**src/rtl/alu_funct_decode_stage_if.sv**
```systemverilog
// ============================================================================
// alu_funct_decode_stage_if: upstream/downstream handshake bundle for the ALU
// funct decode stage. Rev 1.0
// ============================================================================
`default_nettype none

interface alu_funct_decode_stage_if #(
  parameter int TAG_W     = 5,
  parameter int ILL_CNT_W = 8,
  parameter int OP_W      =
`ifdef ALU_MULDIV_EN
    18
`else
    10
`endif
);
  logic                 in_valid;
  logic                 in_ready;
  logic                 ins_r_t;
  logic                 ins_i_t;
  logic [2:0]           funct3;
  logic [6:0]           funct7;
  logic [TAG_W-1:0]     in_tag;
  logic                 out_valid;
  logic                 out_ready;
  logic [OP_W-1:0]      op;
  logic                 imm_sel;
  logic                 illegal;
  logic [TAG_W-1:0]     out_tag;
  logic [ILL_CNT_W-1:0] ill_count;

  // The stage itself
  modport slave (
    input  in_valid, ins_r_t, ins_i_t, funct3, funct7, in_tag, out_ready,
    output in_ready, out_valid, op, imm_sel, illegal, out_tag, ill_count
  );

  // The surrounding pipeline (decoder upstream, issue downstream)
  modport master (
    output in_valid, ins_r_t, ins_i_t, funct3, funct7, in_tag, out_ready,
    input  in_ready, out_valid, op, imm_sel, illegal, out_tag, ill_count
  );
endinterface

`default_nettype wire

```
**src/rtl/alu_funct_decode_stage.sv**
```systemverilog
// ============================================================================
// alu_funct_decode_stage: funct3/funct7 -> one-hot ALU op decoder feeding a
// 2-entry skid queue. Optional M-extension decode: ALU_MULDIV_EN. Rev 1.0
// ============================================================================
`default_nettype none

module alu_funct_decode_stage #(
  parameter int TAG_W     = 5,
  parameter int ILL_CNT_W = 8
) (
  input  logic                       clk,
  input  logic                       rst,
  alu_funct_decode_stage_if.slave    bus
);

`ifdef ALU_MULDIV_EN
  localparam int OP_W = 18;
`else
  localparam int OP_W = 10;
`endif

  localparam logic [6:0] F7_BASE   = 7'b0000000;
  localparam logic [6:0] F7_ALT    = 7'b0100000;
`ifdef ALU_MULDIV_EN
  localparam logic [6:0] F7_MULDIV = 7'b0000001;
`endif

  typedef enum logic [1:0] {
    S_EMPTY = 2'd0,
    S_ONE   = 2'd1,
    S_FULL  = 2'd2
  } state_t;

  state_t               state, state_nxt;
  logic                 in_ready_q, in_ready_nxt;
  logic                 head, tail;
  logic [ILL_CNT_W-1:0] ill_cnt;

  logic [OP_W-1:0]      q_op  [2];
  logic                 q_imm [2];
  logic                 q_ill [2];
  logic [TAG_W-1:0]     q_tag [2];

  logic [9:0]           base_onehot;
  logic [OP_W-1:0]      dec_op;
  logic                 dec_ill;
  logic                 dec_imm;
  logic                 push, pop, out_valid;

  assign out_valid = (state != S_EMPTY);
  assign push      = bus.in_valid && in_ready_q;
  assign pop       = out_valid && bus.out_ready;

  // funct3 ordering for the funct7=0 group: ADD SLL SLT SLTU XOR SRL OR AND
  always_comb begin
    base_onehot = 10'b0;
    case (bus.funct3)
      3'b000:  base_onehot[0] = 1'b1;
      3'b001:  base_onehot[2] = 1'b1;
      3'b010:  base_onehot[3] = 1'b1;
      3'b011:  base_onehot[4] = 1'b1;
      3'b100:  base_onehot[5] = 1'b1;
      3'b101:  base_onehot[6] = 1'b1;
      3'b110:  base_onehot[8] = 1'b1;
      default: base_onehot[9] = 1'b1;
    endcase
  end

  always_comb begin
    dec_op  = '0;
    dec_ill = 1'b0;
    dec_imm = 1'b0;
    if (bus.ins_r_t && bus.ins_i_t) begin
      dec_ill = 1'b1;
    end else if (bus.ins_r_t) begin
      if (bus.funct7 == F7_BASE) begin
        dec_op[9:0] = base_onehot;
      end else if (bus.funct7 == F7_ALT && bus.funct3 == 3'b000) begin
        dec_op[1] = 1'b1;
      end else if (bus.funct7 == F7_ALT && bus.funct3 == 3'b101) begin
        dec_op[7] = 1'b1;
`ifdef ALU_MULDIV_EN
      end else if (bus.funct7 == F7_MULDIV) begin
        dec_op[OP_W-1:10] = 8'(8'b1 << bus.funct3);
`endif
      end else begin
        dec_ill = 1'b1;
      end
    end else if (bus.ins_i_t) begin
      // Immediate shifts reuse funct7 as the shift-type field; others ignore it
      if (bus.funct3 == 3'b001) begin
        if (bus.funct7 == F7_BASE) dec_op[2] = 1'b1;
        else                       dec_ill   = 1'b1;
      end else if (bus.funct3 == 3'b101) begin
        if (bus.funct7 == F7_BASE)     dec_op[6] = 1'b1;
        else if (bus.funct7 == F7_ALT) dec_op[7] = 1'b1;
        else                           dec_ill   = 1'b1;
      end else begin
        dec_op[9:0] = base_onehot;
      end
      dec_imm = !dec_ill;
    end
  end

  always_ff @(posedge clk) begin
    if (rst) begin
      state      <= S_EMPTY;
      in_ready_q <= 1'b1;
      head       <= 1'b0;
      tail       <= 1'b0;
      ill_cnt    <= '0;
    end else begin
      state      <= state_nxt;
      in_ready_q <= in_ready_nxt;
      if (push) tail <= ~tail;
      if (pop)  head <= ~head;
      if (push && dec_ill && (ill_cnt != '1)) ill_cnt <= ill_cnt + 1'b1;
    end
  end

  // in_ready is registered from the next state so out_ready never reaches it
  always_comb begin
    state_nxt    = state;
    in_ready_nxt = 1'b1;
    case (state)
      S_EMPTY: if (push) state_nxt = S_ONE;
      S_ONE: begin
        if (push && !pop)      state_nxt = S_FULL;
        else if (pop && !push) state_nxt = S_EMPTY;
      end
      S_FULL:  if (pop) state_nxt = S_ONE;
      default: state_nxt = S_EMPTY;
    endcase
    if (state_nxt == S_FULL) in_ready_nxt = 1'b0;
  end

  always_ff @(posedge clk) begin
    if (rst) begin
      for (int k = 0; k < 2; k++) begin
        q_op[k]  <= '0;
        q_imm[k] <= 1'b0;
        q_ill[k] <= 1'b0;
        q_tag[k] <= '0;
      end
    end else if (push) begin
      q_op[tail]  <= dec_op;
      q_imm[tail] <= dec_imm;
      q_ill[tail] <= dec_ill;
      q_tag[tail] <= bus.in_tag;
    end
  end

  assign bus.in_ready  = in_ready_q;
  assign bus.out_valid = out_valid;
  assign bus.op        = out_valid ? q_op[head]  : '0;
  assign bus.imm_sel   = out_valid ? q_imm[head] : 1'b0;
  assign bus.illegal   = out_valid ? q_ill[head] : 1'b0;
  assign bus.out_tag   = out_valid ? q_tag[head] : '0;
  assign bus.ill_count = ill_cnt;

endmodule

`default_nettype wire

```
**src/flat_wrapper.sv**
```systemverilog
// flat-port wrapper written by rule: the top's interface ports become plain ports
module alu_funct_decode_stage_flat 
#(
  parameter int TAG_W     = 5,
  parameter int ILL_CNT_W = 8
)
  (clk, rst, bus_in_valid, bus_ins_r_t, bus_ins_i_t, bus_funct3, bus_funct7, bus_in_tag, bus_out_ready, bus_in_ready, bus_out_valid, bus_op, bus_imm_sel, bus_illegal, bus_out_tag, bus_ill_count);
  alu_funct_decode_stage_if #(.TAG_W(TAG_W), .ILL_CNT_W(ILL_CNT_W), .OP_W((10))) bus_i ();
  input  logic clk;
  input  logic rst;
  input wire logic [$bits(bus_i.in_valid)-1:0] bus_in_valid;
  input wire logic [$bits(bus_i.ins_r_t)-1:0] bus_ins_r_t;
  input wire logic [$bits(bus_i.ins_i_t)-1:0] bus_ins_i_t;
  input wire logic [$bits(bus_i.funct3)-1:0] bus_funct3;
  input wire logic [$bits(bus_i.funct7)-1:0] bus_funct7;
  input wire logic [$bits(bus_i.in_tag)-1:0] bus_in_tag;
  input wire logic [$bits(bus_i.out_ready)-1:0] bus_out_ready;
  output wire logic [$bits(bus_i.in_ready)-1:0] bus_in_ready;
  output wire logic [$bits(bus_i.out_valid)-1:0] bus_out_valid;
  output wire logic [$bits(bus_i.op)-1:0] bus_op;
  output wire logic [$bits(bus_i.imm_sel)-1:0] bus_imm_sel;
  output wire logic [$bits(bus_i.illegal)-1:0] bus_illegal;
  output wire logic [$bits(bus_i.out_tag)-1:0] bus_out_tag;
  output wire logic [$bits(bus_i.ill_count)-1:0] bus_ill_count;
  assign bus_i.in_valid = bus_in_valid;
  assign bus_i.ins_r_t = bus_ins_r_t;
  assign bus_i.ins_i_t = bus_ins_i_t;
  assign bus_i.funct3 = bus_funct3;
  assign bus_i.funct7 = bus_funct7;
  assign bus_i.in_tag = bus_in_tag;
  assign bus_i.out_ready = bus_out_ready;
  assign bus_in_ready = bus_i.in_ready;
  assign bus_out_valid = bus_i.out_valid;
  assign bus_op = bus_i.op;
  assign bus_imm_sel = bus_i.imm_sel;
  assign bus_illegal = bus_i.illegal;
  assign bus_out_tag = bus_i.out_tag;
  assign bus_ill_count = bus_i.ill_count;
  alu_funct_decode_stage #(.TAG_W(TAG_W), .ILL_CNT_W(ILL_CNT_W)) u_core (.clk(clk), .rst(rst), .bus(bus_i));
endmodule
```
**config.mk**
```make
export PLATFORM = ihp-sg13g2
export DESIGN_NAME = alu_funct_decode_stage_flat
export DESIGN_NICKNAME = d
export VERILOG_FILES = /design/src/rtl/alu_funct_decode_stage_if.sv /design/src/rtl/alu_funct_decode_stage.sv /design/src/flat_wrapper.sv
export SDC_FILE = /design/constraint.sdc
export NUM_CORES = 1
export LEC_CHECK = 0
export ABC_AREA = 1
export BUFFER_PORTS_ARGS = -buffer_cell sg13g2_buf_2
export CAP_MARGIN = 0
export CELL_PAD_IN_SITES_DETAIL_PLACEMENT = 0
export CELL_PAD_IN_SITES_GLOBAL_PLACEMENT = 1
export CORE_MARGIN = 20
export CORE_UTILIZATION = 45
export CTS_BUF_LIST = sg13g2_buf_16
export DETAILED_ROUTE_END_ITERATION = 12
export PLACE_DENSITY_LB_ADDON = 0.1
export RECOVER_POWER = 25
export SLEW_MARGIN = 10
export SYNTH_ARGS = -nofsm -noshare
export SYNTH_HDL_FRONTEND = slang
export SYNTH_SLANG_ARGS = --single-unit
```
**constraint.sdc**
```tcl
create_clock -name clk -period 2.2 [get_ports clk]
set_clock_uncertainty 0.15 [all_clocks]
set_input_delay 0.22 -clock clk [delete_from_list [all_inputs] [get_ports clk]]
set_output_delay 0.22 -clock clk [all_outputs]
set_load 0.03 [all_outputs]
```
**ihp-sg13g2_excerpts/config.mk**
```make
# From ihp-sg13g2/config.mk (excerpt)
# A value set with ?= is a default, which the design's own settings replace.
export DONT_USE_CELLS += \
sg13g2_lgcp_1 \
sg13g2_sighold \
sg13g2_slgcp_1 \
sg13g2_dfrbp_2
export MIN_ROUTING_LAYER    ?= Metal2
export MAX_ROUTING_LAYER    ?= Metal5
```
**ihp-sg13g2_excerpts/tech.lef**
```lef
# From ihp-sg13g2/lef/sg13g2_tech.lef (excerpt)
LAYER Metal1
  TYPE ROUTING ;
  DIRECTION HORIZONTAL ;
  PITCH 0.42 ;
  WIDTH 0.16 ;
END Metal1
LAYER Metal2
  TYPE ROUTING ;
  DIRECTION VERTICAL ;
  PITCH 0.48 ;
  WIDTH 0.20 ;
END Metal2
LAYER Metal3
  TYPE ROUTING ;
  DIRECTION HORIZONTAL ;
  PITCH 0.42 ;
  WIDTH 0.20 ;
END Metal3
LAYER Metal4
  TYPE ROUTING ;
  DIRECTION VERTICAL ;
  PITCH 0.48 ;
  WIDTH 0.20 ;
END Metal4
LAYER Metal5
  TYPE ROUTING ;
  DIRECTION HORIZONTAL ;
  PITCH 0.42 ;
  WIDTH 0.20 ;
END Metal5
# From ihp-sg13g2/lef/sg13g2_stdcell.lef (excerpt)
SITE CoreSite
  CLASS CORE ;
  SIZE 0.48 BY 3.78 ;
END CoreSite
```
**ihp-sg13g2_excerpts/setRC.tcl**
```tcl
# From ihp-sg13g2/setRC.tcl (excerpt)
# Resistance in kohm and capacitance in pF, per um of wire. Final timing uses extracted values instead.
set_layer_rc -layer Metal2 -resistance 2.53519E-03 -capacitance 1.69121E-04
set_layer_rc -layer Metal3 -resistance 1.54329E-03 -capacitance 1.82832E-04
set_layer_rc -layer Metal4 -resistance 6.31424E-04 -capacitance 1.66454E-04
set_layer_rc -layer Metal5 -resistance 6.84051E-04 -capacitance 8.57431E-05
set_wire_rc -signal -resistance 2.07259E-03 -capacitance 1.73072E-04
set_wire_rc -clock -resistance 2.48603E-03 -capacitance 1.44812E-04
```
**ihp-sg13g2_excerpts/cells.lib**
```liberty
/* An excerpt, not the whole library; the values are those that the flow read. Cells: for some kinds
   of gate, the type with the most instances after synthesis (run 1). Some cells of the worst setup
   path after layout (run 1) are included. Some of that path's arcs have their delay table, with
   only the index points near the path's slews and loads. Of an arc's conditions, only those that
   set its delay on the path are kept. Everything else is left out. */
/* ihp-sg13g2/lib/sg13g2_stdcell_typ_1p20V_25C.lib */
library (sg13g2_stdcell_typ_1p20V_25C) {
  delay_model : table_lookup;
  capacitive_load_unit (1,pf);
  leakage_power_unit : "1pW";
  time_unit : "1ns";
  voltage_unit : "1V";
  nom_temperature : 25;
  nom_voltage : 1.2;
  operating_conditions (sg13g2_stdcell_typ_1p20V_25C) {
    process : 1;
    temperature : 25;
    voltage : 1.2;
  }
  lu_table_template (TIMING_DELAY_7x7ds1) {
    variable_1 : input_net_transition;
    variable_2 : total_output_net_capacitance;
  }
  cell (sg13g2_buf_1) {
    area : 7.2576;
    pin (X) {
      direction : "output";
      function : "A";
      timing () {
        related_pin : "A";
        timing_sense : positive_unate;
        timing_type : combinational;
        cell_fall (TIMING_DELAY_7x7ds1) {
          index_1 ("0.0966, 0.174");
          index_2 ("0.0234, 0.039, 0.0648, 0.108");
          values ( \
            "0.142136, 0.177085, 0.234525, 0.330515", \
            "0.163464, 0.198522, 0.256115, 0.352066" \
          );
        }
      }
    }
    pin (A) {
      direction : "input";
      capacitance : 0.00226339;
    }
  }
  cell (sg13g2_dfrbpq_1) {
    area : 48.9888;
    cell_leakage_power : 510.516;
    pin (Q) {
      direction : "output";
      function : "IQ";
      timing () {
        related_pin : "CLK";
        timing_sense : non_unate;
        timing_type : rising_edge;
        cell_rise (TIMING_DELAY_7x7ds1) {
          index_1 ("0.0186, 0.0966");
          index_2 ("0.001, 0.0234");
          values ( \
            "0.156312, 0.221556", \
            "0.193883, 0.259702" \
          );
        }
      }
    }
    pin (CLK) {
      direction : "input";
      capacitance : 0.00276968;
    }
    pin (D) {
      direction : "input";
      capacitance : 0.00141962;
    }
    pin (RESET_B) {
      direction : "input";
      capacitance : 0.00508666;
    }
    ff (IQ,IQN) {
      clear : "RESET_B'";
      clocked_on : "CLK";
      next_state : "D";
    }
  }
  cell (sg13g2_inv_1) {
    area : 5.4432;
    cell_leakage_power : 63.0032;
    pin (Y) {
      direction : "output";
      function : "!(A)";
    }
    pin (A) {
      direction : "input";
      capacitance : 0.00286745;
    }
  }
  cell (sg13g2_nand2_1) {
    area : 7.2576;
    cell_leakage_power : 81.2456;
    pin (Y) {
      direction : "output";
      function : "!(A*B)";
      timing () {
        related_pin : "A";
        timing_sense : negative_unate;
        timing_type : combinational;
        cell_rise (TIMING_DELAY_7x7ds1) {
          index_1 ("0.0186, 0.0966");
          index_2 ("0.001, 0.0234, 0.039");
          values ( \
            "0.022718, 0.0868603, 0.130096", \
            "0.0437056, 0.129513, 0.174291" \
          );
        }
      }
      timing () {
        related_pin : "B";
        timing_sense : negative_unate;
        timing_type : combinational;
        cell_fall (TIMING_DELAY_7x7ds1) {
          index_1 ("0.0186, 0.0966");
          index_2 ("0.0234, 0.039, 0.0648");
          values ( \
            "0.128175, 0.191859, 0.297118", \
            "0.16506, 0.229528, 0.335047" \
          );
        }
      }
    }
    pin (A) {
      direction : "input";
      capacitance : 0.00288593;
    }
    pin (B) {
      direction : "input";
      capacitance : 0.00297812;
    }
  }
  cell (sg13g2_nor2_1) {
    area : 7.2576;
    cell_leakage_power : 82.9235;
    pin (Y) {
      direction : "output";
      function : "!(A+B)";
      timing () {
        related_pin : "B";
        timing_sense : negative_unate;
        timing_type : combinational;
        cell_fall (TIMING_DELAY_7x7ds1) {
          index_1 ("0.174, 0.3294");
          index_2 ("0.001, 0.0234");
          values ( \
            "0.0545436, 0.154157", \
            "0.0688692, 0.205559" \
          );
        }
      }
    }
    pin (A) {
      direction : "input";
      capacitance : 0.00304068;
    }
    pin (B) {
      direction : "input";
      capacitance : 0.00291906;
    }
  }
  cell (sg13g2_o21ai_1) {
    area : 9.072;
    cell_leakage_power : 126.64;
    pin (Y) {
      direction : "output";
      function : "!((A1+A2)*B1)";
      timing () {
        related_pin : "B1";
        timing_sense : negative_unate;
        timing_type : combinational;
        when : "(!A1 * A2)";
        cell_fall (TIMING_DELAY_7x7ds1) {
          index_1 ("0.0186, 0.0966");
          index_2 ("0.001, 0.0234");
          values ( \
            "0.0305325, 0.125421", \
            "0.0513187, 0.164905" \
          );
        }
      }
    }
    pin (A1) {
      direction : "input";
      capacitance : 0.00337155;
    }
    pin (A2) {
      direction : "input";
      capacitance : 0.0033406;
    }
    pin (B1) {
      direction : "input";
      capacitance : 0.00320963;
    }
  }
}
```
## Word-level counts from Yosys, hierarchy flattened

Memory sizes are Yosys's and may differ from the RTL's. A register that Yosys moved wholly into a read port is not among the register bits.
Cells that the tools add are included.

- Output and inout port bits: 27
- Bits in registers: 13
- RAM bits: 34
- Memories kept: 4

Memory list:

| memory | words | bits a word | rd ports | clocked after memory_dff | write ports | line | text |
|---|---|---|---|---|---|---|---|
| u_core.q_op | 2 | 10 | 1 | 1 | 2 | alu_funct_decode_stage.sv:39 | `logic [OP_W-1:0] q_op [2];` |
| u_core.q_tag | 2 | 5 | 1 | 1 | 2 | alu_funct_decode_stage.sv:42 | `logic [TAG_W-1:0] q_tag [2];` |
| u_core.q_ill | 2 | 1 | 1 | 1 | 2 | alu_funct_decode_stage.sv:41 | `logic q_ill [2];` |
| u_core.q_imm | 2 | 1 | 1 | 1 | 2 | alu_funct_decode_stage.sv:40 | `logic q_imm [2];` |

- Muxes and demuxes: 80
- Equal/unequal tests: 11
- Add/sub/neg operators: 1
- Reductions and logical operators: 21
- Bitwise operators: 2

Operators with widths:

| cell | count |
|---|---|
| $mux 1 | 61 |
| $mux 10 | 5 |
| $mux 2 | 8 |
| $mux 5 | 3 |
| $reduce_or 10->1 | 1 |
| $eq 3x3->1 const B | 3 |
| $logic_and 1x1->1 | 9 |
| $add 8x1->8 const B | 1 |
| $ne 8x8->1 const B | 1 |
| $eq 7x6->1 const B | 1 |
| $logic_not 7->1 | 1 |
| $mux 7 | 1 |
| $reduce_or 7->1 | 1 |
| $eq 3x2->1 const B | 2 |
| $mux 6 | 1 |
| $pmux 2 s3 | 1 |
| $reduce_or 5->1 | 1 |
| $eq 2x2->1 const B | 2 |
| $eq 3x1->1 const B | 1 |
| $logic_not 1->1 | 3 |
| $logic_not 3->1 | 1 |
| $eq 2x1->1 const B | 1 |
| $logic_not 2->1 | 1 |
| $not 1->1 | 2 |
| 2 further kinds | 3 |

## Depth between registers and ports, before layout

Gate-level depths: netlist (run 1).

- Depth in word-level cells: 13
- Gate-level depth with buffers: 12

## Least setup slack after synthesis (run 1)

OpenSTA, ideal clock, no wires.

- Path kind: reg2reg
- From: reg u_core.ill_cnt[0] (netlist: u_core.bus.ill_count[0])
- To: reg u_core.ill_cnt[0] (netlist: u_core.bus.ill_count[0])
- Setup slack: 0.930 ns
- Cell stages (with the launch flop): 10
- Required time: 1.931 ns
- Arrival: 1.001 ns
- Clock period less this slack: 1.270 ns
- Buffers on the path: 0
- Path through: dfrbpq_1 nand2_2 nor3_2 nand4_1 inv_2 a21oi_2 nand2_2 inv_2 nor2_1 nor2_1

- Word-level cells in the longest chain between the ends: 2
- Elaborated cells on any way between the ends: 3
- Classes of those cells: add/sub (1); eq/ne (1); reduce/logical (1)

RTL lines:

| element | line | text |
|---|---|---|
| from (decl) | alu_funct_decode_stage.sv:37 | `logic [ILL_CNT_W-1:0] ill_cnt;` |
| from (signal assigned) | alu_funct_decode_stage.sv:117 | `if (push && dec_ill && (ill_cnt != '1)) ill_cnt <= ill_cnt + 1'b1;` |
| parallel branches: the longest is 2 deep, another holds $add 8x1->8 | n/a |  |

Several ways; the timed one is not identified.
A chain may end at the register's enable or synchronous reset.

## Use of the excerpt's cells after synthesis (run 1)

Instances and area:

| library cell | count | area (um2) |
|---|---|---|
| nand2_1 | 52 | 377.4 |
| dfrbpq_1 | 48 | 2351.5 |
| o21ai_1 | 40 | 362.9 |
| inv_1 | 39 | 212.3 |
| nor2_1 | 30 | 217.7 |
| buf_1 | 6 | 43.5 |
| other types (18) | 90 | 943.5 |
| total | 305 | 4508.8 |

## Slew, load and delay along the final worst setup path (run 1)

With extracted wires. A load is pins plus wire; the timer also models wire resistance, so a delay can differ from the table's value at that load.

- Path kind: reg2reg
- Launch clock arrival: 0.1600 ns

Arc by arc:

| library cell | timing arc | transitions | input wire delay (ns) | input slew (ns) | output load (pF) | arc delay (ns) |
|---|---|---|---|---|---|---|
| dfrbpq_1 | CLK -> Q | rise -> rise | 0.0000 | 0.0225 | 0.0074 | 0.1769 |
| nand2_1 | B -> Y | rise -> fall | 0.0001 | 0.0404 | 0.0245 | 0.1428 |
| nor3_1 | C -> Y | fall -> rise | 0.0004 | 0.1460 | 0.0217 | 0.2884 |
| nor2_1 | B -> Y | rise -> fall | 0.0002 | 0.3052 | 0.0207 | 0.1816 |
| buf_1 | A -> X | fall -> fall | 0.0003 | 0.1427 | 0.0442 | 0.2003 |
| buf_1 | A -> X | fall -> fall | 0.0017 | 0.1422 | 0.0273 | 0.1633 |
| nand2_1 | A -> Y | fall -> rise | 0.0004 | 0.0914 | 0.0069 | 0.0644 |
| o21ai_1 | B1 -> Y | rise -> fall | 0.0001 | 0.0499 | 0.0056 | 0.0598 |

- Arrival: 1.4405 ns
- Required time: 2.0839 ns
- Setup slack: 0.6435 ns

==> summary.txt, run 1 <==
Min path
  – Hold Path End: u_core.q_tag[0][1]
  – Type of the worst min-delay path: input port to flop
  – Hold path startpoint: bus_in_tag[1]
  – Hold Path Depth: 3

Worst setup path
  – Crit start category: flop
  – Worst R2R Setup Slack: 0.64 ns
  – Worst setup path class: flop to flop
  – Crit path capture type: flop
  – Worst r2r path cells: 7
  – Critical Path RT: 2.08 ns
  – CP arrival: 1.44 ns
  – Largest fanout on the critical path: 7
  – Reg2Reg Launch Point: u_core.bus.in_ready
  – RR Endpoint: u_core.q_op[0][6]

Die
  – Die Y: 140 um
  – Die ar.: 0.0196 mm^2
  – Initial Util: 0.478
  – Number of well taps: 0
  – Core area: 0.00943 mm^2
  – Row count: 25
  – Die Wd: 140 um
  – # IOs: 48

Global route
  – GRT overflow: 0
  – Vias in the first global route: 2208
  – Largest net degree at the start of global routing: 9
  – Global-route wire length before repair: 13600 um
  – Antenna violations before repair: 0
  – Gr usage total: 0.0624

Clocking
  – Post-CTS Setup Bufs: 0
  – Cts hold-fix bufs: 0
  – Clock tree root buffer cell: buf_16
  – CTS resizes: 0
  – Clock Tree Buf Depth: 2
  – CTS tree: done
  – CTS clk-pin slew, worst paths: 0.02 ns
  – H-Tree Depth: 3
  – Skew-Pair Late Insertion Delay: 0.16 ns
  – CTS Buf Count: 9
  – Sink Count: 48

Cells and area
  – Final cell count without fillers: 413
  – Final instance area: 0.00566 mm^2
  – Diodes inserted: 0
  – Layout area overhead: 25.6%
  – Nets: 436
  – Filler cells: 534
  – Share of cells above drive strength 1: 0.148

Job
  – Number of max-cap violations: 0

Pwr
  – Worst vdd ir: 3.33 mV
  – Total chip power: 2.24 mW
  – PwrDens: 395 mW/mm^2
  – LEAKAGE: 259 nW

Timing
  – Finish-stage setup viols: 0
  – FMAX: 642 MHz
  – Max-fanout violation count: 0
  – Max Slew Vio Count: 0
  – Hold violation total from the final report: 0
  – Fin crit share: 0.708
  – Rel. slew slack: 0.878
  – Worst hold slack: 0.106 ns
  – Slew @ Worst Pin: 0.305 ns
  – Tmin final: 1.56 ns
  – RSZ-0062 raised after global routing: false
  – Setup TNS: 0 ns

Place
  – Dpl cell area: 0.00529 mm^2
  – Detailed Place HPWL: 6780 um
  – Placed cell count: 404
  – GPL Wtd Cong: 0.521
  – Port Buffers: 47

Route
  – Routed vias: 2112
  – Remaining antenna violation count: 0
  – Final routed DRC violation total: 0
  – Wire per inst: 20.6 um
  – 1st-iter DRT viols: 99
  – Pre-Repair DR Iteration Count: 4
  – Vias per cell: 5.11
  – WL final: 8500 um

Yosys
  – Most used DFF post-synth: dfrbpq_1
  – Synth warn: 1
  – Yosys reg bits: 48
  – Largest cells by area after synthesis: dfrbpq_1, nand2_1, o21ai_1, nor2_1, inv_1
  – Synth Cell Area: 0.00451 mm^2
  – Distinct cells, synth: 24
  – Top cell type's share of synthesized area: 0.522
  – Mean post-synth cell area: 14.8 um^2
  – Cells after Synth: 305
  – Post-synth top area cell: dfrbpq_1
  – Post-synthesis sequential area ratio: 0.522

Outcome
  – Status: complete, no violations
-- cells in the mapped netlist (5+ instances only) --
library cell and number:
a21oi_1 13, a221oi_1 7, buf_1 6, dfrbpq_1 48, inv_1 39, nand2_1 52, nand2_2 5, nand3_1 17
nor2_1 30, nor2_2 7, nor2b_1 10, nor3_1 9, o21ai_1 40, xnor2_1 6
-- critical path: stages, from the launching register on --
cell and delay, ns:
dfrbpq_1 0.18, nand2_1 0.14, nor3_1 0.29, nor2_1 0.18
buf_1 0.20, buf_1 0.16, nand2_1 0.06, o21ai_1 0.06
-- worst max path at each step --
stage,startpoint,end,slack (ns)
floorplan,u_core.bus.ill_count[0],u_core.bus.ill_count[0],0.93
global placement,bus_funct3[0],u_core.bus.ill_count[0],0.75
detailed placement,bus_funct3[0],u_core.bus.ill_count[2],0.72
CTS,flop,bus_op[5],0.68
global route,u_core.bus.in_ready,u_core.q_op[0][6],0.50
finish,u_core.bus.in_ready,u_core.q_op[0][6],0.64
-- sequential cells by signal (all words and copies together) (netlist names), named ones only --
signal and flops:
u_core.bus.ill_count 8, u_core.bus.in_ready 1, u_core.head 1, u_core.q_ill 2, u_core.q_imm 2, u_core.q_op 20, u_core.q_tag 10, u_core.state 2
u_core.tail 1
-- cell usage in the layout, fill, tap and decap left out, types with 3 or more instances in the layout --
cell type  Yosys  layout
buf_16         0       9
buf_1          6      24
inv_2          3       3
tiehi          1      48
inv_1         39      39
a221oi_1       7       7
nor3_1         9      11
nand3_1       17      17
nor2b_1       10      10
nor2_2         7       5
dfrbpq_1      48      48
nand2_2        5       5
xnor2_1        6       6
nand2_1       52      52
buf_2          3      38
nor2_1        30      32
o21ai_1       40      40
a21oi_1       13      13
-- cells by family after synthesis --
group,Yosys count,synth area share
buf+inv,52,0.0728
compound gates,61,0.132
xor+xnor,7,0.0225
flops,48,0.522
other cells,1,0.00161
simple gates,136,0.249
-- per-stage QoR --
stage                     setup slack (ns)   util
final                                0.643  0.600
after global routing                 0.501  0.600
after global placement               0.750  0.561
after CTS                            0.685  0.604
after detailed placement             0.719  0.561
after floorplan                      0.930      -
-- where the power goes --
group | total (mW) | internal, mW | switching, mW
Sequential | 1.23 | 1.21 | 0.0120
Clock | 0.852 | 0.594 | 0.258
Combinational | 0.159 | 0.0518 | 0.107
-- per-layer routing --
| metal | track usage | vias to the layer above | wire length (um) |
|---|---|---|---|
| Metal1 | - | 1189 | - |
| Metal2 | 0.159 | 917 | 4680 |
| Metal3 | 0.0985 | 6 | 3790 |
| Metal4 | 0 | 0 | 31 |
| Metal5 | 0 | - | 0 |
-- area by class of cell --
type / count / area [um^2] / area share
clock buffers: 9 / 408 / 0.0721
inverters: 42 / 234 / 0.0413
multi-input cells: 204 / 1800 / 0.318
flip-flops and latches: 48 / 2350 / 0.415
tie cells: 48 / 348 / 0.0615
repair buffers: 62 / 519 / 0.0917
Note: power is estimated with default switching activity, not from simulation.
==> inputs of run 2 (changes only) <==
--- a/config.mk
+++ b/config.mk
@@ -11,7 +11,7 @@
 export CELL_PAD_IN_SITES_DETAIL_PLACEMENT = 0
 export CELL_PAD_IN_SITES_GLOBAL_PLACEMENT = 1
 export CORE_MARGIN = 20
-export CORE_UTILIZATION = 45
+export CORE_UTILIZATION = 39
 export CTS_BUF_LIST = sg13g2_buf_16
 export DETAILED_ROUTE_END_ITERATION = 12
 export PLACE_DENSITY_LB_ADDON = 0.1
==> constraint.sdc (replaced) <==
create_clock -name clk -period 1.2 [get_ports clk]
set_clock_uncertainty 0.15 [all_clocks]
set_input_delay 0.12 -clock clk [delete_from_list [all_inputs] [get_ports clk]]
set_output_delay 0.12 -clock clk [all_outputs]
set_load 0.03 [all_outputs]
==> run 2 against run 1 <==
Worst setup slack got worse by 0.60 ns; core utilization fell by 3.4 points; cell count rose by 11%; clock power rose by 89%; hold slack got worse by 0.082 ns; critical path type unchanged; critical endpoint is now u_core.bus.ill_count[0].
==> summary.txt, run 2 (synthesis results as in run 1) <==
Route
  – Final routed DRC violation total: 0 (unchanged)
  – Routed vias: 2212 (+4.7%)
  – Routed Metal3 length: 3960 um (+4.4%)
  – Remaining antenna violation count: 0 (unchanged)
  – WL final: 9020 um (+6.1%)
  – 1st-iter DRT viols: 53 (-46%)
  – Pre-Repair DR Iteration Count: 4 (unchanged)
  – Vias per cell: 4.83 (-5.6%)
  – Wire per inst: 19.7 um (-4.3%)
  – Metal4 routed WL: 134 um (+330%)
  – Metal2 WL: 4930 um (+5.4%)

Pwr
  – Power share of the sequential group: 0.532 (-0.016)
  – Pint: 3.48 mW (+87%)
  – Comb power frac: 0.086 (+0.015)
  – LEAKAGE: 326 nW (+26%)
  – PwrDens: 684 mW/mm^2 (+73%)
  – Sw power: 744 uW (+97%)
  – Total chip power: 4.23 mW (+89%)
  – Clock power share: 0.382 (about the same)
  – Switching Share: 0.176 (+0.00715)
  – Worst vdd ir: 7.11 mV (+110%)

Worst setup path
  – Crit start category: flop
  – Crit path capture type: flop
  – Largest fanout on the critical path: 3 (-4)
  – Critical Path RT: 1.09 ns (-0.99 ns)
  – Worst setup path class: flop to flop
  – CP arrival: 1.04 ns (-0.40 ns)

Place
  – Dpl cell area: 0.00559 mm^2 (+5.7%)
  – GPL Wtd Cong: 0.509 (-2.4%)
  – Port Buffers: 47 (unchanged)
  – Detailed Place HPWL: 7180 um (+5.8%)
  – Placed cell count: 435 (+7.7%)
  – Pre-CTS WS: -0.0418 ns (-0.761 ns)

Cells and area
  – Nets: 474 (+8.7%)
  – Final cell count without fillers: 458 (+11%)
  – Filler cells: 639 (+20%)
  – Commonest cells after routing, fill and taps aside: buf_2, nand2_1, tiehi, inv_1, dfrbpq_1
  – Share of cells above drive strength 1: 0.218 (+0.0706)
  – Post-layout utilization of the core: 0.566 (-0.0338)
  – Commonest non-fill, non-tap cell in the layout: buf_2
  – Diodes inserted: 0 (unchanged)
  – Final instance area: 0.00619 mm^2 (+9.3%)
  – Layout area overhead: 37.2%
  – Number of flip-flops in the largest register: 20 (unchanged)
  – Most flop-heavy register: u_core.q_op

Global route
  – Largest net degree at the start of global routing: 9 (unchanged)
  – Vias in the first global route: 2382 (+7.9%)
  – Antenna violations before repair: 0 (unchanged)
  – Global-route wire length before repair: 14500 um (+6.7%)
  – GRT overflow: 0 (unchanged)
  – Gr usage total: 0.0595 (-0.00296)

Clocking
  – Clock Tree Buf Depth: 2 (unchanged)
  – CTS tree: done
  – Skew-Pair Late Insertion Delay: 0.16 ns (about the same)
  – Sink Count: 48 (unchanged)
  – CTS Buf Count: 9 (unchanged)
  – CTS clk-pin slew, worst paths: 0.02 ns (about the same)
  – H-Tree Depth: 3 (unchanged)
  – Clock tree root buffer cell: buf_16

Timing
  – Final WS setup: 0.0472 ns (-0.596 ns)
  – Hold violation total from the final report: 0 (unchanged)
  – Tmin final: 1.15 ns (-0.404 ns)
  – Max Slew Vio Count: 0 (unchanged)
  – FMAX: 867 MHz (+35%)
  – Slew @ Worst Pin: 0.207 ns (-0.0983 ns)
  – Fin crit share: 0.961 (+0.253)
  – Finish-stage setup viols: 0 (unchanged)
  – Max-fanout violation count: 0 (unchanged)
  – RSZ-0062 raised after global routing: true
  – Rel. slew slack: 0.917 (+0.0392)

Die
  – Die Wd: 148 um (+5.3%)
  – Initial Util: 0.413 (-0.0652)
  – Die Y: 148 um (+5.3%)
  – # IOs: 48 (unchanged)
  – Core area: 0.0109 mm^2 (+16%)
  – Number of well taps: 0 (unchanged)
  – Die ar.: 0.0218 mm^2 (+11%)
  – Row count: 27 (+8.0%)

Outcome
  – Status: complete, no violations

Job
  – Number of max-cap violations: 0 (unchanged)

Min path
  – Type of the worst min-delay path: input port to flop
==> run 2: layout make-up <==
cell class	instances	area, um^2	share of cell area
Sequential cell	48	2360	0.382
Multi-Input combinational cell	204	1840	0.298
Tie cell	48	348	0.0563
Clock inverter	7	38.1	0.00616
Clock buffer	9	408	0.0660
Inverter	42	236	0.0381
Timing Repair Buffer	100	947	0.153
==> run 2: worst max-delay path, cell delays in order, from the launching register on <==
cell      delay (ns)
dfrbpq_2        0.19
nand2_2         0.07
nor3_2          0.12
nand4_1         0.14
inv_2           0.05
a21oi_2         0.07
buf_2           0.10
nand3_1         0.04
nand2_1         0.05
nor2_1          0.06
==> run 2: path summary, 6_finish.rpt <==
path                                              start                       to  slack (ns)  depth (start not counted)
worst max-delay path            u_core.bus.ill_count[0]  u_core.bus.ill_count[0]        0.05                          9
worst min register to register        u_core.q_op[0][7]        u_core.q_op[0][7]        0.14                          2
worst max register to register  u_core.bus.ill_count[0]  u_core.bus.ill_count[0]        0.05                          9
worst min-delay path                      bus_in_tag[3]       u_core.q_tag[1][3]        0.02                          3
==> run 2: power by group through the flow <==
stage          sequential, mW  clock, mW  combinational [mW]
2_1_floorplan            2.27          0               0.193
3_3_place_gp             2.26          0               0.341
3_5_place_dp             2.26          0               0.344
4_1_cts                  2.25       1.64               0.360
5_1_grt                  2.25       1.69               0.408
6_report                 2.25       1.61               0.366
==> run 2: metal layers <==
metal / vias up / GRT usage / part of all wire
Metal2: 923 / 0.150 / 0.55
Metal1: 1276 / - / -
Metal4: 0 / 0 / 0.015
Metal5: - / 0 / 0
Metal3: 13 / 0.0944 / 0.44
==> run 2: per-stage QoR <==
stage | hold slack, ns | setup TNS, ns
6_report | 0.0244 | 0
3_3_place_gp | 0.125 | -0.0516
4_1_cts | 0.00654 | -0.00138
5_1_grt | 0.0209 | -0.247
3_5_place_dp | 0.131 | -0.242
2_1_floorplan | 0.0942 | 0
==> run 2: what timing repair did <==
action / 4_1_cts / 5_1_grt
pin swaps: 0 / 8
endpoints found under the hold margin: 7 / 0
setup buffers: 0 / 3
setup endpoints to repair: 3 / 54
hold buffers: 4 / 0
gates resized for setup: 3 / 12
==> inputs of run 3 (changes only) <==
--- a/config.mk
+++ b/config.mk
@@ -10,7 +10,7 @@
 export CAP_MARGIN = 0
 export CELL_PAD_IN_SITES_DETAIL_PLACEMENT = 0
 export CELL_PAD_IN_SITES_GLOBAL_PLACEMENT = 1
-export CORE_MARGIN = 20
+export CORE_MARGIN = 17
 export CORE_UTILIZATION = 39
 export CTS_BUF_LIST = sg13g2_buf_16
 export DETAILED_ROUTE_END_ITERATION = 12
==> run 3 against run 2 <==
Clock power is essentially flat; sequential share of layout area shrank 0.22 points; worst setup slack gained 0.0064 ns; routed wire length grew 0.49%; core utilization grew 0.28 points; via count grew 0.63%; largest cell class unchanged.
==> summary.txt, run 3 (synthesis results as in run 1) <==
Global route
  – Global-route wire length before repair: 14500 um (-0.54%)
  – Vias in the first global route: 2412 (+1.3%)
  – Gr usage total: 0.0647 (+0.00522)
  – Largest net degree at the start of global routing: 9 (unchanged)
  – Antenna violations before repair: 0 (unchanged)
  – GRT overflow: 0 (unchanged)

Worst setup path
  – Critical Path Slowest Stage Cell: dfrbpq_2
  – Largest fanout on the critical path: 5 (+2)
  – Crit path capture type: flop
  – CP arrival: 1.03 ns (about the same)
  – CP dominant cell by count: nand2_2
  – Worst path bufs/invs: 1 (-1)
  – Crit start category: flop
  – CP top delay family: simple AND/OR/NAND/NOR gates
  – Critical Path RT: 1.08 ns (about the same)
  – Worst setup path class: flop to flop
  – Delay of the slowest critical-path stage: 0.19 ns (about the same)
  – Critical-path cell list: nand2_2 > nor3_2 > nand4_1 > inv_2 > a21oi_2 > nand2_2 > nand2_1 > a21oi_1

Die
  – Die Wd: 142 um (-4.1%)
  – Die ar.: 0.0200 mm^2 (-8.0%)
  – Initial Util: 0.413 (unchanged)
  – # IOs: 48 (unchanged)
  – Row count: 27 (unchanged)
  – Die Y: 142 um (-4.1%)
  – Number of well taps: 0 (unchanged)
  – Core area: 0.0109 mm^2 (unchanged)

Timing
  – Tmin final: 1.15 ns (-0.00641 ns)
  – RSZ-0062 raised after global routing: true
  – FMAX: 872 MHz (+0.56%)
  – Max-fanout violation count: 0 (unchanged)
  – Finish-stage setup viols: 0 (unchanged)
  – Hold violation total from the final report: 0 (unchanged)
  – Worst hold slack: 0.00547 ns (-0.0189 ns)
  – Setup TNS: 0 ns (unchanged)
  – Fin crit share: 0.955 (-0.00534)
  – Final WS setup: 0.0536 ns (+0.00641 ns)
  – Rel. slew slack: 0.918 (about the same)
  – Max Slew Vio Count: 0 (unchanged)
  – Slew @ Worst Pin: 0.206 ns (-0.000918 ns)

Clocking
  – Clock tree root buffer cell: buf_16
  – CTS clk-pin slew, worst paths: 0.02 ns (about the same)
  – CTS tree: done
  – CTS Buf Count: 9 (unchanged)
  – Clock Tree Buf Depth: 2 (unchanged)
  – Skew-Pair Late Insertion Delay: 0.16 ns (about the same)
  – H-Tree Depth: 3 (unchanged)
  – Sink Count: 48 (unchanged)

Cells and area
  – Number of flip-flops in the largest register: 20 (unchanged)
  – Nets: 472 (-0.42%)
  – Most flop-heavy register: u_core.q_op
  – Commonest cells after routing, fill and taps aside: nand2_1, tiehi, buf_2, inv_1, dfrbpq_1
  – Layout area overhead: 37.9%
  – Share of cells above drive strength 1: 0.226 (+0.00754)
  – Diodes inserted: 0 (unchanged)
  – Commonest non-fill, non-tap cell in the layout: nand2_1

Route
  – Pre-Repair DR Iteration Count: 4 (unchanged)
  – WL final: 9060 um (+0.49%)
  – Final routed DRC violation total: 0 (unchanged)
  – Routed vias: 2226 (+0.63%)
  – Wire per inst: 19.9 um (+0.93%)
  – Vias per cell: 4.88 (+1.1%)
  – Remaining antenna violation count: 0 (unchanged)
  – 1st-iter DRT viols: 127 (+140%)

Place
  – Detailed Place HPWL: 7110 um (-0.87%)
  – Pre-CTS WS: -0.0560 ns (-0.0142 ns)
  – Port Buffers: 47 (unchanged)
  – GPL Wtd Cong: 0.503 (-1.1%)

Min path
  – Type of the worst min-delay path: input port to flop

Pwr
  – Worst vdd ir: 7.65 mV (+7.5%)
  – PwrDens: 678 mW/mm^2 (-0.82%)
  – LEAKAGE: 322 nW (-1.1%)

Job
  – Number of max-cap violations: 0 (unchanged)

Outcome
  – Status: complete, no violations
[run 3: changes by cell type in the layout (fill, tap and decap cells not counted), moves of 2 or more]
cell / previous run / this run
buf_2: 51 / 45
buf_1: 36 / 38
nor2_1: 28 / 24
a21oi_2: 1 / 3
nor2_2: 9 / 13
a21oi_1: 13 / 11
[run 3: cell type report]
cell class / instances / area, um^2
Clock buffer: 9 / 408
Clock inverter: 7 / 38.1
Fill cell: 649 / 4710
Inverter: 42 / 241
Multi-Input combinational cell: 204 / 1870
Sequential cell: 48 / 2360
Tie cell: 48 / 348
Timing Repair Buffer: 98 / 945
[run 3: what timing repair did]
item,4_1_cts,5_1_grt
setup buffers,0,4
endpoints found under the hold margin,7,0
setup endpoints to repair,2,47
gates resized for setup,3,24
pin swaps,1,4
hold buffers,4,0
[run 3: per-stage QoR]
stage                     utilization  area, um^2  std cells  total power, mW
after floorplan                     -        4860        352             2.46
after global routing            0.569        6220        456             4.37
after global placement          0.510        5570        432             2.60
after CTS                       0.559        6110        452             4.23
after detailed placement        0.510        5570        432             2.60
final                           0.569        6220        456             4.21
[run 3: final timing paths]
kind / start / to / slack, ns / cells after the start
worst max-delay path: u_core.bus.ill_count[1] / u_core.bus.ill_count[3] / 0.05 / 8
worst min-delay path: bus_in_tag[3] / u_core.q_tag[0][3] / 0.005 / 3
worst max register to register: u_core.bus.ill_count[1] / u_core.bus.ill_count[3] / 0.05 / 8
worst min register to register: u_core.q_tag[1][4] / u_core.q_tag[1][4] / 0.14 / 2
[run 3: report_power, final]
part	total [mW]	internal [mW]	switching, mW
clock	1.60	1.11	0.490
combinational	0.370	0.148	0.222
sequential	2.25	2.23	0.0179
[run 3: layer usage]
| metal | wire, um | GRT usage | up-vias |
|---|---|---|---|
| Metal3 | 3930 | 0.104 | 16 |
| Metal5 | 0 | 0 | - |
| Metal4 | 115 | 0.000232 | 0 |
| Metal1 | - | - | 1271 |
| Metal2 | 5010 | 0.160 | 939 |
[run 3: tightest hold or removal path, cell delays in order]
cell and delay (ns):
buf_2 0.06, inv_1 0.04, o21ai_1 0.06
